$ cat config.mk
export PLATFORM = ihp-sg13g2
export DESIGN_NAME = keypad_entry_controller
export DESIGN_NICKNAME = d
export VERILOG_FILES = /design/src/rtl/keypad_entry_controller.sv
export SDC_FILE = /design/constraint.sdc
export NUM_CORES = 1
export LEC_CHECK = 0
export BUFFER_PORTS_ARGS = -buffer_cell sg13g2_buf_2
export CAP_MARGIN = 10
export CORE_MARGIN = 22
export CORE_UTILIZATION = 51
export DETAILED_ROUTE_END_ITERATION = 10
export PLACE_DENSITY = 0.77
export RECOVER_POWER = 50
export SYNTH_ARGS = -nofsm -noshare
export SYNTH_HDL_FRONTEND = slang
export SYNTH_SLANG_ARGS = --single-unit
$ cat constraint.sdc
create_clock -name clk -period 1.94 [get_ports clk]
set_input_delay 0.388 -clock clk [delete_from_list [all_inputs] [get_ports clk]]
set_output_delay 0.388 -clock clk [all_outputs]
set_load 0.005 [all_outputs]
$ cat src/rtl/keypad_entry_controller.sv
// Keypad code-entry sequencer: builds a BCD digit buffer from key strobes,
// presents submitted entries with a valid/ack handshake and clears stale input on timeout.
module keypad_entry_controller #(
  parameter int MAX_DIGITS     = 4,
  parameter int TIMEOUT_CYCLES = 250000000,
  parameter int TO_W           = 28
) (
  input  logic                    clk,
  input  logic                    rst,
  input  logic                    enable,
  input  logic [3:0]              key_value,
  input  logic                    key_valid,
  input  logic                    entry_ack,
  output logic                    entry_valid,
  output logic [4*MAX_DIGITS-1:0] entry_bcd,
  output logic [2:0]              entry_len,
  output logic [4*MAX_DIGITS-1:0] disp_bcd,
  output logic [2:0]              disp_len,
  output logic                    reject_pulse,
  output logic                    timeout_pulse
);

  localparam int              BW       = 4 * MAX_DIGITS;
  localparam logic [2:0]      MAX_LEN  = 3'(MAX_DIGITS);
  localparam logic [TO_W-1:0] TO_LAST  = TO_W'(TIMEOUT_CYCLES - 1);
  localparam logic [3:0]      KEY_STAR = 4'd10;
  localparam logic [3:0]      KEY_HASH = 4'd11;

  typedef enum logic [1:0] {
    IDLE    = 2'd0,
    ENTRY   = 2'd1,
    PENDING = 2'd2
  } state_t;

  state_t          state, state_next;
  logic [BW-1:0]   digits_next, entry_bcd_next, shifted_in;
  logic [2:0]      len_next, entry_len_next;
  logic            entry_valid_next, reject_next, timeout_next;
  logic [TO_W-1:0] timer, timer_next;
  logic            accepted, is_digit;

  assign accepted = key_valid & enable;
  assign is_digit = (key_value <= 4'd9);

  // New digit enters the least significant nibble; older digits move up.
  always_comb begin
    shifted_in      = disp_bcd << 4;
    shifted_in[3:0] = key_value;
  end

  always_ff @(posedge clk or posedge rst) begin
    if (rst) begin
      state         <= IDLE;
      disp_bcd      <= '0;
      disp_len      <= '0;
      entry_bcd     <= '0;
      entry_len     <= '0;
      entry_valid   <= 1'b0;
      reject_pulse  <= 1'b0;
      timeout_pulse <= 1'b0;
      timer         <= '0;
    end else begin
      state         <= state_next;
      disp_bcd      <= digits_next;
      disp_len      <= len_next;
      entry_bcd     <= entry_bcd_next;
      entry_len     <= entry_len_next;
      entry_valid   <= entry_valid_next;
      reject_pulse  <= reject_next;
      timeout_pulse <= timeout_next;
      timer         <= timer_next;
    end
  end

  always_comb begin
    state_next       = state;
    digits_next      = disp_bcd;
    len_next         = disp_len;
    entry_bcd_next   = entry_bcd;
    entry_len_next   = entry_len;
    entry_valid_next = entry_valid;
    reject_next      = 1'b0;
    timeout_next     = 1'b0;
    timer_next       = '0;

    case (state)
      IDLE: begin
        if (accepted) begin
          if (is_digit) begin
            digits_next      = '0;
            digits_next[3:0] = key_value;
            len_next         = 3'd1;
            state_next       = ENTRY;
          end else if (key_value != KEY_STAR) begin
            reject_next = 1'b1;
          end
        end
      end

      ENTRY: begin
        // Losing enable abandons the entry quietly; a key beats a same-cycle timeout.
        if (!enable) begin
          digits_next = '0;
          len_next    = '0;
          state_next  = IDLE;
        end else if (key_valid) begin
          if (is_digit) begin
            if (disp_len < MAX_LEN) begin
              digits_next = shifted_in;
              len_next    = disp_len + 3'd1;
            end else begin
              reject_next = 1'b1;
            end
          end else if (key_value == KEY_STAR) begin
            digits_next = disp_bcd >> 4;
            len_next    = disp_len - 3'd1;
            if (disp_len == 3'd1) state_next = IDLE;
          end else if (key_value == KEY_HASH) begin
            entry_bcd_next   = disp_bcd;
            entry_len_next   = disp_len;
            entry_valid_next = 1'b1;
            digits_next      = '0;
            len_next         = '0;
            state_next       = PENDING;
          end else begin
            reject_next = 1'b1;
          end
        end else if (timer == TO_LAST) begin
          digits_next  = '0;
          len_next     = '0;
          timeout_next = 1'b1;
          state_next   = IDLE;
        end else begin
          timer_next = timer + TO_W'(1);
        end
      end

      PENDING: begin
        // Ack takes priority; a key arriving with it is dropped without complaint.
        if (entry_ack) begin
          entry_valid_next = 1'b0;
          state_next       = IDLE;
        end else if (accepted) begin
          reject_next = 1'b1;
        end
      end

      default: state_next = IDLE;
    endcase
  end

endmodule
* Yosys cells after proc, flatten, opt, wreduce, memory -nomap -nowiden *
Index checks and enable logic that the tools add are counted.

operators by class
  order comparisons = 2
  bitwise gates (word level) = 3
  reductions and logical operators = 7
  multiplexer cells = 58
  eq/ne operators = 21
  add/sub/neg operators = 3

operators by type and width
  operator                                                               count
  16-bit 2-to-1 mux                                                      9
  28-bit 2-to-1 mux                                                      4
  16-bit case mux with 2 select lines                                    1
  28-bit by 1-bit adder with 28-bit output, second input constant        1
  28-bit equality test, second input constant                            1
  3-bit 2-to-1 mux                                                       9
  1-bit 2-to-1 mux                                                       21
  2-bit 2-to-1 mux                                                       10
  2-bit != test, second input constant                                   8
  5-bit != test, second input constant                                   3
  7-bit AND reduction                                                    2
  4-bit != test, second input constant                                   3
  6-bit AND reduction                                                    2
  4-bit equality test, second input constant                             2
  6-bit != test, second input constant                                   1
  2-bit case mux with 3 select lines                                     1
  3-bit case mux with 2 select lines                                     1
  4-bit <= comparator, second input constant                             1
  2-bit nonzero test                                                     2
  3-bit by 1-bit adder with 3-bit output, second input constant          1
  3-bit by 1-bit equality test with 1-bit output, second input constant  1
  3-bit less-than comparator, second input constant                      1
  1-bit case mux with 3 select lines                                     1
  3-bit by 1-bit subtractor with 3-bit output, second input constant     1
  other kinds (6)                                                        7

word-level totals
  bits of input ports = 9
  bits in registers = 71
  logic and storage cells = 103
  output and inout bits = 41

* Longest topological paths before layout *
Gate-level depths: netlist of the first run.

  word-level depth = 7
  depth in mapped cells = 9
  depth with buffers taken out = 6

* Least setup slack after synthesis of the first run *
OpenSTA, ideal clock, no wires.

  kind = input port to flip-flop
  start point = in key_value[3]
  end point = reg disp_bcd[7]
  arrival = 1188 ps
  stages on the path = 9
  setup time = 122 ps
  buffers on the path = 3
  setup slack = 630 ps
  data required time = 1818 ps
  cells stage by stage = buf_2 > nand2_1 > a21o_1 > a221oi_1 > o21ai_1 > buf_4 > buf_4 > nand2_1 > o21ai_1

on the way
  cells in the longest elaborated chain, start to end = 6
  elaborated cells between the ends (all ways) = 12
  classes of those cells = 1 x order compare; 5 x eq/ne; 5 x mux; 1 x reduce/logical

ends and longest elaborated chain
  element                                                      line  RTL
  start: declaration                                           11    input logic [3:0] key_value,
  branches (longest 6 deep; another with 4-bit <= comparator)  n/a
  end signal: assignment                                       64    disp_bcd <= digits_next;
  end: declaration                                             17    output logic [4*MAX_DIGITS-1:0] disp_bcd,

Parallel ways; which one is timed is not known.
A chain may end at the register's enable or synchronous reset.

* Worst setup path after layout of the first run *
  start point = reg timer[0]
  end point = reg disp_bcd[6]

on the way
  cells in the longest elaborated chain, start to end = 3

ends and longest elaborated chain
  element                               line  RTL
  start: declaration                    39    logic [TO_W-1:0] timer, timer_next;
  start signal: assignment              71    timer <= timer_next;
  28-bit equality test                  128   end else if (timer == TO_LAST) begin
  4-bit != test (no source line)        n/a
  6-bit AND reduction (no source line)  n/a

No other way between the ends.

==> results of run 1 <==
-- worst max-delay path by stage --
stage                    from       endpoint  slack, ps  depth (start not counted)
CTS                  timer[0]    disp_bcd[6]        430                          7
floorplan                 rst    disp_bcd[0]        110                          1
global placement    key_valid    disp_bcd[9]        380                          7
global route         timer[0]    disp_bcd[6]        280                          7
detailed placement  key_valid  entry_bcd[13]        300                          6
finish               timer[0]    disp_bcd[6]        460                          7
-- cell usage in the layout, fill, tap and decap left out, types with 3 or more instances in the layout --
cell | synthesis | layout
dfrbpq_1 | 71 | 71
buf_1 | 6 | 52
nand3_1 | 9 | 9
buf_8 | 2 | 16
nand4_1 | 13 | 13
a221oi_1 | 3 | 3
and2_1 | 8 | 8
mux2_1 | 19 | 19
xnor2_1 | 8 | 8
o21ai_1 | 24 | 24
nor4_1 | 5 | 5
a22oi_1 | 12 | 12
a21oi_1 | 7 | 7
nor2b_1 | 5 | 5
nor2_1 | 34 | 34
nand2_1 | 37 | 37
nor3_1 | 3 | 3
xor2_1 | 19 | 19
inv_1 | 10 | 19
nand2b_1 | 6 | 6
buf_2 | 3 | 31
-- per-layer routing --
metal   vias up  part of all wire (%)  GRT usage, %
Metal5        -                     0             0
Metal4        0                   2.9             0
Metal2     1148                    55          16.5
Metal1     1352                     -             -
Metal3       51                    42          9.54
-- registers in the layout, indices dropped and copies added (netlist names) --
signal         count
disp_bcd          16
disp_len           3
entry_bcd         16
entry_len          3
entry_valid        1
reject_pulse       1
state              2
timeout_pulse      1
timer             28
-- worst max-delay path, cell delays in order (launching register included) --
cell	delay, ps
dfrbpq_1	230
and4_1	210
nand4_1	160
nor4_1	220
o21ai_1	170
buf_4	140
buf_2	110
o21ai_1	100
-- power groups by stage --
stage               Sequential [W]  Clock, W  Combinational [W]
finish                     0.00206   0.00102           0.000147
detailed placement         0.00208         0           0.000150
floorplan                  0.00207         0          0.0000900
CTS                        0.00206   0.00104           0.000151
global placement           0.00208         0           0.000145
global route               0.00206   0.00110           0.000163
-- cells by family after synthesis --
kind of cell | count (synthesis) | synth area share, %
compound gates | 48 | 7.93
xor+xnor | 27 | 6.47
buf+inv | 23 | 3.33
flops | 71 | 57.5
mux | 19 | 5.69
simple gates | 133 | 19.1
-- synth_stat cells (8+ instances only) --
cell type / instances / area share, %
nand3_1: 9 / 1.3
o21ai_1: 24 / 3.6
dfrbpq_1: 71 / 57
nand2_1: 37 / 4.4
xnor2_1: 8 / 1.9
a22oi_1: 12 / 2.2
and2_1: 8 / 1.2
mux2_1: 19 / 5.7
xor2_1: 19 / 4.6
nand4_1: 13 / 2.3
nor2_1: 34 / 4.1
inv_1: 10 / 0.90
-- metrics by stage --
stage / area (um2) / utilization, %
2_1_floorplan: 6050 / -
3_3_place_gp: 6620 / 57.6
3_5_place_dp: 6620 / 57.6
4_1_cts: 7060 / 61.5
5_1_grt: 7020 / 61.2
6_report: 7020 / 61.2
-- area by class of cell --
class | instances | share of cell area (%)
inverters | 10 | 0.775
flip-flops and latches | 71 | 49.5
clock inverters | 9 | 0.698
clock buffers | 17 | 5.58
repair buffers | 84 | 9.59
multi-input cells | 227 | 33.8
==> run metrics, run 1 <==
run status=complete, but fails checks; violated checks=fanout limit; main flop type after synthesis=dfrbpq_1; Clk pwr share=31.6%; Ys Warns=1; Metal3 Routed Length=4.39 mm; kind of critical path=reg2reg; Fmax=678 MHz; initial antenna violation count=0; fin nets=420; internal power=0.00272 W; Layout fillers=585; Core Area=11500 um2; Clock Sink Count=71; DRT Pass-1 Iters=4; postcts setup bufs=0; grt total ovfl=0; drt drc=0; Post-Syn Nets=330; worst r2r path cells=7; CTS Buffer Depth=2; Die X=153 um; Worst Tran Pin Value=349 ps; Starting Density=52.7%; final wirelength=10.5 mm; area grow syn2layout=16.0%; final hold vios=0; syn_area_per_cell=18.9 um2; post-route minimum period=1480 ps; Final setup viols=0; data arrival time of the critical path=1680 ps; share of layout cells above drive strength 1=12.9%; row count=28; MaxCap Viol Count=0; Metal4 WL post-DR=301 um; H-tree Lvls=4; ant diodes=0; hold depth=2; CTS Buf Count=17; switching fraction of total power=15.5%; pin count of the biggest net entering global routing=17; worst endpoint required time=2140 ps; overall power=0.00322 W; # resized after CTS=0; DR vias=2551; Metal2 Routed Length=5.82 mm; # IOs=50; dpl ws=297 ps; setup ws final=465 ps; Die Y=153 um; Cells after DPL=392; RSZ-0062 raised after global routing=false; full die area=23400 um2; worst hold start=entry_ack; Max Slew Vio Count=0; Mapped Area=6050 um2; Reg-to-Reg Start=timer[0]; setup TNS=0 ps; sequential cell area=3480 um2; CTS tree=built; Flop pwr share=63.8%; CTS clk-pin slew, worst paths=30 ps; critical path fanouts, max=8; Root Buffer=buf_4; DR vias/cell=6.10; post-DR wirelength/cell=25.1 um; GP Congestion=0.530; GRT Total Usage=6.29%; Hold-fix buffers, CTS=0; IO Port Bufs=49; sequential share of the synthesized area=57.5%; Synth cell types=32; remaining antenna violation count after routing=0; LEAKAGE=316 nW; Reg-to-Reg End=disp_bcd[6]; Switch Pwr=0.000500 W; global-route wire length before repair=16.5 mm; Layout Skew=4.45 ps; Hold Path Class=in2reg; crit end category=flip-flop; Tapcells=0; Synth Instances=321; post-synthesis register bit count=71; hold slack=212 ps; reg-to-reg slack, setup=460 ps; placed wire-length estimate=8.07 mm; worst-skew pair later-pin latency=330 ps; startpoint type of the worst setup path=flip-flop; fin crit share=76.1%; initial detailed-routing violation count=151; post-route insts no fill=418; Multi-input gate area=2380 um2; combinational share of power=4.6%; vias in the first global route=2606; WHS Endpoint=entry_valid; PwrDens=459 nW/um2; relative slew slack=86.1%; Worst VDD drop=3.81 mV; max-fanout violation count=1
Power figures use the tool's default switching activity.
==> run 2: changes to the inputs <==
==> constraint.sdc (replaced) <==
create_clock -name clk -period 1.2 [get_ports clk]
set_input_delay 0.24 -clock clk [delete_from_list [all_inputs] [get_ports clk]]
set_output_delay 0.24 -clock clk [all_outputs]
set_load 0.005 [all_outputs]
==> run metrics, run 2 (synthesis gave the netlist of run 1 again) <==
max-fanout violation count=1 (unchanged); critical path fanouts, max=7 (was 8); initial antenna violation count=0 (unchanged); LEAKAGE=277 nW (was 316 nW); row count=28 (unchanged); final hold vios=0 (unchanged); placed wire-length estimate=9.02 mm (was 8.07 mm); Clock Sink Count=71 (unchanged); CTS Buffer Depth=2 (unchanged); violated checks=fanout limit, setup timing (was fanout limit); relative slew slack=91.5% (was 86.1%); run status=complete, but fails checks (unchanged); post-DR wirelength/cell=25.1 um (about the same); RSZ-0062 raised after global routing=true (was false); Hold Path Class=in2reg (unchanged); worst hold start=entry_ack (unchanged); GP Congestion=0.526 (was 0.530); fin nets=498 (was 420); full die area=23400 um2 (unchanged); setup ws final=-151 ps (was 465 ps); Starting Density=52.7% (unchanged); remaining antenna violation count after routing=0 (unchanged); Reg-to-Reg Start=timer[10] (was timer[0]); Root Buffer=buf_4 (unchanged); post-route insts no fill=496 (was 418); sequential cell area=3490 um2 (was 3480 um2); CTS Buf Count=17 (unchanged); Largest regs=timer (28), disp_bcd (16), entry_bcd (16) (unchanged); share of layout cells above drive strength 1=23.6% (was 12.9%); drt drc=0 (unchanged); final wirelength=12.5 mm (was 10.5 mm); pin count of the biggest net entering global routing=17 (unchanged); area grow syn2layout=31.6% (was 16.0%); post-route minimum period=1350 ps (was 1480 ps); DRT Pass-1 Iters=4 (unchanged); DR vias/cell=6.07 (was 6.10); dpl ws=-160 ps (was 297 ps); crit path launch=timer[10] (was timer[0]); Die Y=153 um (unchanged); Biggest register=timer (unchanged); Largest register FFs=28 (unchanged); DR vias=3009 (was 2551); Multi-input gate area=2470 um2 (was 2380 um2); Cells after DPL=459 (was 392); Fmax=740 MHz (was 678 MHz); Max Slew Vio Count=0 (unchanged); CTS clk-pin slew, worst paths=30 ps (about the same); data arrival time of the critical path=1560 ps (was 1680 ps); most frequent cells in the layout=buf_1 (89), dfrbpq_1 (65), buf_2 (56) (was dfrbpq_1 (71), buf_1 (52), nand2_1 (37)); MaxCap Viol Count=0 (unchanged); grt total ovfl=0 (unchanged); fin crit share=113% (was 76.1%); startpoint type of the worst setup path=flip-flop (unchanged); Worst VDD drop=5.96 mV (was 3.81 mV); Final setup viols=40 (was 0); Core Area=11500 um2 (unchanged); initial detailed-routing violation count=154 (was 151); Layout Skew=3.71 ps (was 4.45 ps); final core occ=69.4% (was 61.2%); Worst Tran Pin Value=213 ps (was 349 ps); IO Port Bufs=49 (unchanged); worst-skew pair later-pin latency=320 ps (was 330 ps); vias in the first global route=2960 (was 2606); setup TNS=-3810 ps (was 0 ps); worst endpoint required time=1400 ps (was 2140 ps); H-tree Lvls=4 (unchanged); Tapcells=0 (unchanged); PwrDens=666 nW/um2 (was 459 nW/um2); # IOs=50 (unchanged); global-route wire length before repair=18.9 mm (was 16.5 mm); CTS tree=built (unchanged); Layout fillers=512 (was 585); crit end category=flip-flop (unchanged); ant diodes=0 (unchanged); most common cell after layout, fill and taps aside=buf_1 (was dfrbpq_1); GRT Total Usage=7.15% (was 6.29%); overall power=0.00530 W (was 0.00322 W); kind of critical path=reg2reg (unchanged); Die X=153 um (unchanged)
## run 2: cell count changes in the layout (fill, tap and decap cells not counted), sizes merged
cell and delta:
buf +78
## run 2: final cells by class
class	count	area share, %
clock buffers	17	4.92
multi-input cells	227	30.9
clock inverters	9	0.615
repair buffers	162	19.1
flip-flops and latches	71	43.8
inverters	10	0.683
## run 2: routing by layer
layer | vias up | GRT usage [%] | wire length (um) | share of wire (%)
Metal3 | 117 | 10.5 | 4980 | 40
Metal5 | - | 0 | 0 | 0
Metal2 | 1381 | 19.0 | 6870 | 55
Metal4 | 0 | 0.0783 | 601 | 4.8
Metal1 | 1511 | - | - | -
## run 2: worst max-delay path: stages, from the launching register on
cell      delay (ps)
dfrbpq_2         190
buf_2             80
nand4_1          160
or4_1            270
nor3_2           100
buf_8            110
nand4_1          120
xor2_1           140
nor2_2            50
## run 2: final timing paths
path	end	slack, ps	cells after the start
max	timer[26]	-150	8
max reg2reg	timer[26]	-150	8
max in group asynchronous	disp_bcd[2]	510	4
min reg2reg	entry_valid	290	2
min in group asynchronous	entry_bcd[5]	190	2
min	entry_valid	70	2
## run 2: power by group
group	total, W	internal (W)	switching [W]
clock network	0.00165	0.00102	0.000624
logic	0.000335	0.000162	0.000173
registers	0.00332	0.00328	0.0000401
total	0.00530	0.00447	0.000837
## run 2: what timing repair did
item / 4_1_cts / 5_1_grt
hold buffers: 0 / 0
setup buffers: 6 / 8
pin swaps: 30 / 14
resized for setup: 22 / 15
endpoints found under the setup margin: 49 / 42
## run 2: per-stage QoR
stage          area (um2)  hold slack (ps)
2_1_floorplan        6060              271
3_3_place_gp         7250              279
3_5_place_dp         7250              294
4_1_cts              7870             52.0
5_1_grt              7970             43.3
6_report             7970             68.9
==> run 3: changes to the inputs <==
--- a/config.mk
+++ b/config.mk
@@ -8,9 +8,9 @@
 export BUFFER_PORTS_ARGS = -buffer_cell sg13g2_buf_2
 export CAP_MARGIN = 10
 export CORE_MARGIN = 22
-export CORE_UTILIZATION = 51
+export CORE_UTILIZATION = 45
 export DETAILED_ROUTE_END_ITERATION = 10
-export PLACE_DENSITY = 0.77
+export PLACE_DENSITY = 0.69
 export RECOVER_POWER = 50
 export SYNTH_ARGS = -nofsm -noshare
 export SYNTH_HDL_FRONTEND = slang
==> run metrics, run 3 (synthesis gave the netlist of run 1 again) <==
run status=complete, but fails checks (unchanged); violated checks=fanout limit, setup timing (unchanged); initial antenna violation count=0 (unchanged); DR vias=2956 (was 3009); GRT Total Usage=6.42% (was 7.15%); IO Port Bufs=49 (unchanged); Max Slew Vio Count=0 (unchanged); setup TNS=-2290 ps (was -3810 ps); CTS Buffer Depth=2 (unchanged); hold slack=59.5 ps (was 68.9 ps); Biggest register=timer (unchanged); Worst Tran Pin Value=232 ps (was 213 ps); row count=30 (was 28); Multi-input gate area=2510 um2 (was 2470 um2); drt drc=0 (unchanged); share of layout cells above drive strength 1=29.0% (was 23.6%); CP max-delay cell=dfrbpq_2 (was or4_1); delay-heaviest family, CP=simple AND/OR/NAND/NOR gates (unchanged); Layout fillers=653 (was 512); dpl ws=-192 ps (was -160 ps); Root Buffer=buf_4 (unchanged); global-route wire length before repair=18.7 mm (was 18.9 mm); Die Y=160 um (was 153 um); Starting Density=46.2% (was 52.7%); H-tree Lvls=4 (unchanged); Layout Skew=4.78 ps (was 3.71 ps); sequential cell area=3490 um2 (about the same); Largest regs=timer (28), disp_bcd (16), entry_bcd (16) (unchanged); worst-path cell chain=and4_1 -> nand4_1 -> buf_2 -> nor4_2 -> o21ai_1 -> buf_4 -> buf_16 -> o21ai_1 (was buf_2 -> nand4_1 -> or4_1 -> nor3_2 -> buf_8 -> nand4_1 -> xor2_1 -> nor2_2); post-route minimum period=1290 ps (was 1350 ps); Worst VDD drop=7.94 mV (was 5.96 mV); Max stage delay on crit path=190 ps (was 270 ps); setup ws final=-93.2 ps (was -151 ps); final core occ=61.5% (was 69.4%); DRT Pass-1 Iters=4 (unchanged); Clock Sink Count=71 (unchanged); worst path buffer plus inverter count=3 (was 2); startpoint type of the worst setup path=flip-flop (unchanged); ant diodes=0 (unchanged); pin count of the biggest net entering global routing=17 (unchanged); LEAKAGE=371 nW (was 277 nW); placed wire-length estimate=8.65 mm (was 9.02 mm); most common cell after layout, fill and taps aside=buf_1 (unchanged); CTS tree=built (unchanged); relative slew slack=90.7% (was 91.5%); most frequent cells in the layout=buf_1 (86), buf_2 (71), dfrbpq_1 (63) (was buf_1 (89), dfrbpq_1 (65), buf_2 (56)); full die area=25600 um2 (was 23400 um2); DR vias/cell=5.87 (was 6.07); remaining antenna violation count after routing=0 (unchanged); crit end category=flip-flop (unchanged); grt total ovfl=0 (unchanged); # IOs=50 (unchanged); fin crit share=108% (was 113%); max-fanout violation count=1 (unchanged); crit-path most repeated cell=o21ai_1 (was nand4_1); critical path fanouts, max=8 (was 7); PwrDens=658 nW/um2 (was 666 nW/um2); MaxCap Viol Count=0 (unchanged); Hold Path Class=in2reg (unchanged); Die X=160 um (was 153 um); RSZ-0062 raised after global routing=true (unchanged); Core Area=13100 um2 (was 11500 um2); Fmax=773 MHz (was 740 MHz); worst endpoint required time=1400 ps (about the same); final hold vios=0 (unchanged); initial detailed-routing violation count=230 (was 154); CTS Buf Count=17 (unchanged); CTS clk-pin slew, worst paths=30 ps (about the same); data arrival time of the critical path=1490 ps (was 1560 ps); area grow syn2layout=33.3% (was 31.6%); kind of critical path=reg2reg (unchanged); worst-skew pair later-pin latency=330 ps (was 320 ps); fin nets=506 (was 498); final wirelength=12.0 mm (was 12.5 mm); GP Congestion=0.499 (was 0.526); overall power=0.00532 W (was 0.00530 W); Final setup viols=38 (was 40); post-DR wirelength/cell=23.8 um (was 25.1 um); vias in the first global route=2997 (was 2960); Tapcells=0 (unchanged); Largest register FFs=28 (unchanged)
run 3: cell count changes in the layout (fill, tap and decap cells not counted), moves of 2 or more:
cell,previous run,this run
buf_2,56,71
nand2_1,28,20
nand2_2,9,17
nor2_1,33,27
nor2_2,3,9
buf_8,29,25
buf_1,89,86
and3_1,2,0
and3_2,0,2
dfrbpq_1,65,63
dfrbpq_2,6,8
run 3: final timing paths:
| kind | end | cells past startpoint | startpoint | slack, ps |
|---|---|---|---|---|
| worst max-delay path | disp_bcd[2] | 8 | timer[1] | -90 |
| worst min-delay path | entry_valid | 2 | entry_ack | 60 |
| worst max register to register | disp_bcd[2] | 8 | timer[1] | -90 |
| worst min register to register | entry_valid | 2 | entry_valid | 290 |
| max in group asynchronous | disp_bcd[0] | 4 | rst | 450 |
| min in group asynchronous | timer[6] | 2 | rst | 240 |
run 3: worst reg2reg max path, delay by kind of cell (launching register included):
family,cells,stage delay (ps)
buffers and inverters,3,350
AOI/OAI and AO/OA,2,230
DFF,1,190
and+or+nand+nor,3,390
run 3: through the flow:
| step | instances | cell area, um2 |
|---|---|---|
| detailed placement | 460 | 7250 |
| floorplan | 321 | 6060 |
| finish | 504 | 8070 |
| global route | 504 | 8070 |
| global placement | 460 | 7250 |
| CTS | 491 | 7890 |
run 3: repair_timing:
item                       CTS  global route
resized for setup           31            31
pin swaps                   33            19
setup buffers                7            16
setup endpoints to repair   58            42
hold buffers                 0             0
run 3: area by class of cell:
class / instances / share of cell area [%]
multi-input cells: 227 / 31.2
clock inverters: 9 / 0.607
inverters: 10 / 0.674
repair buffers: 170 / 19.4
clock buffers: 17 / 4.86
flip-flops and latches: 71 / 43.3
run 3: per-layer routing:
metal	share of wire, %	vias up	global-route usage, %	wire, um
Metal5	0	-	0	0
Metal4	3.5	0	0.0886	417
Metal3	39	74	9.18	4630
Metal2	58	1354	17.4	6950
Metal1	-	1528	-	-
run 3: where the power goes:
group | internal [W] | total (W) | switching (W)
combinational | 0.000157 | 0.000321 | 0.000164
clock | 0.00103 | 0.00167 | 0.000646
sequential | 0.00328 | 0.00332 | 0.0000409
total | 0.00446 | 0.00532 | 0.000851
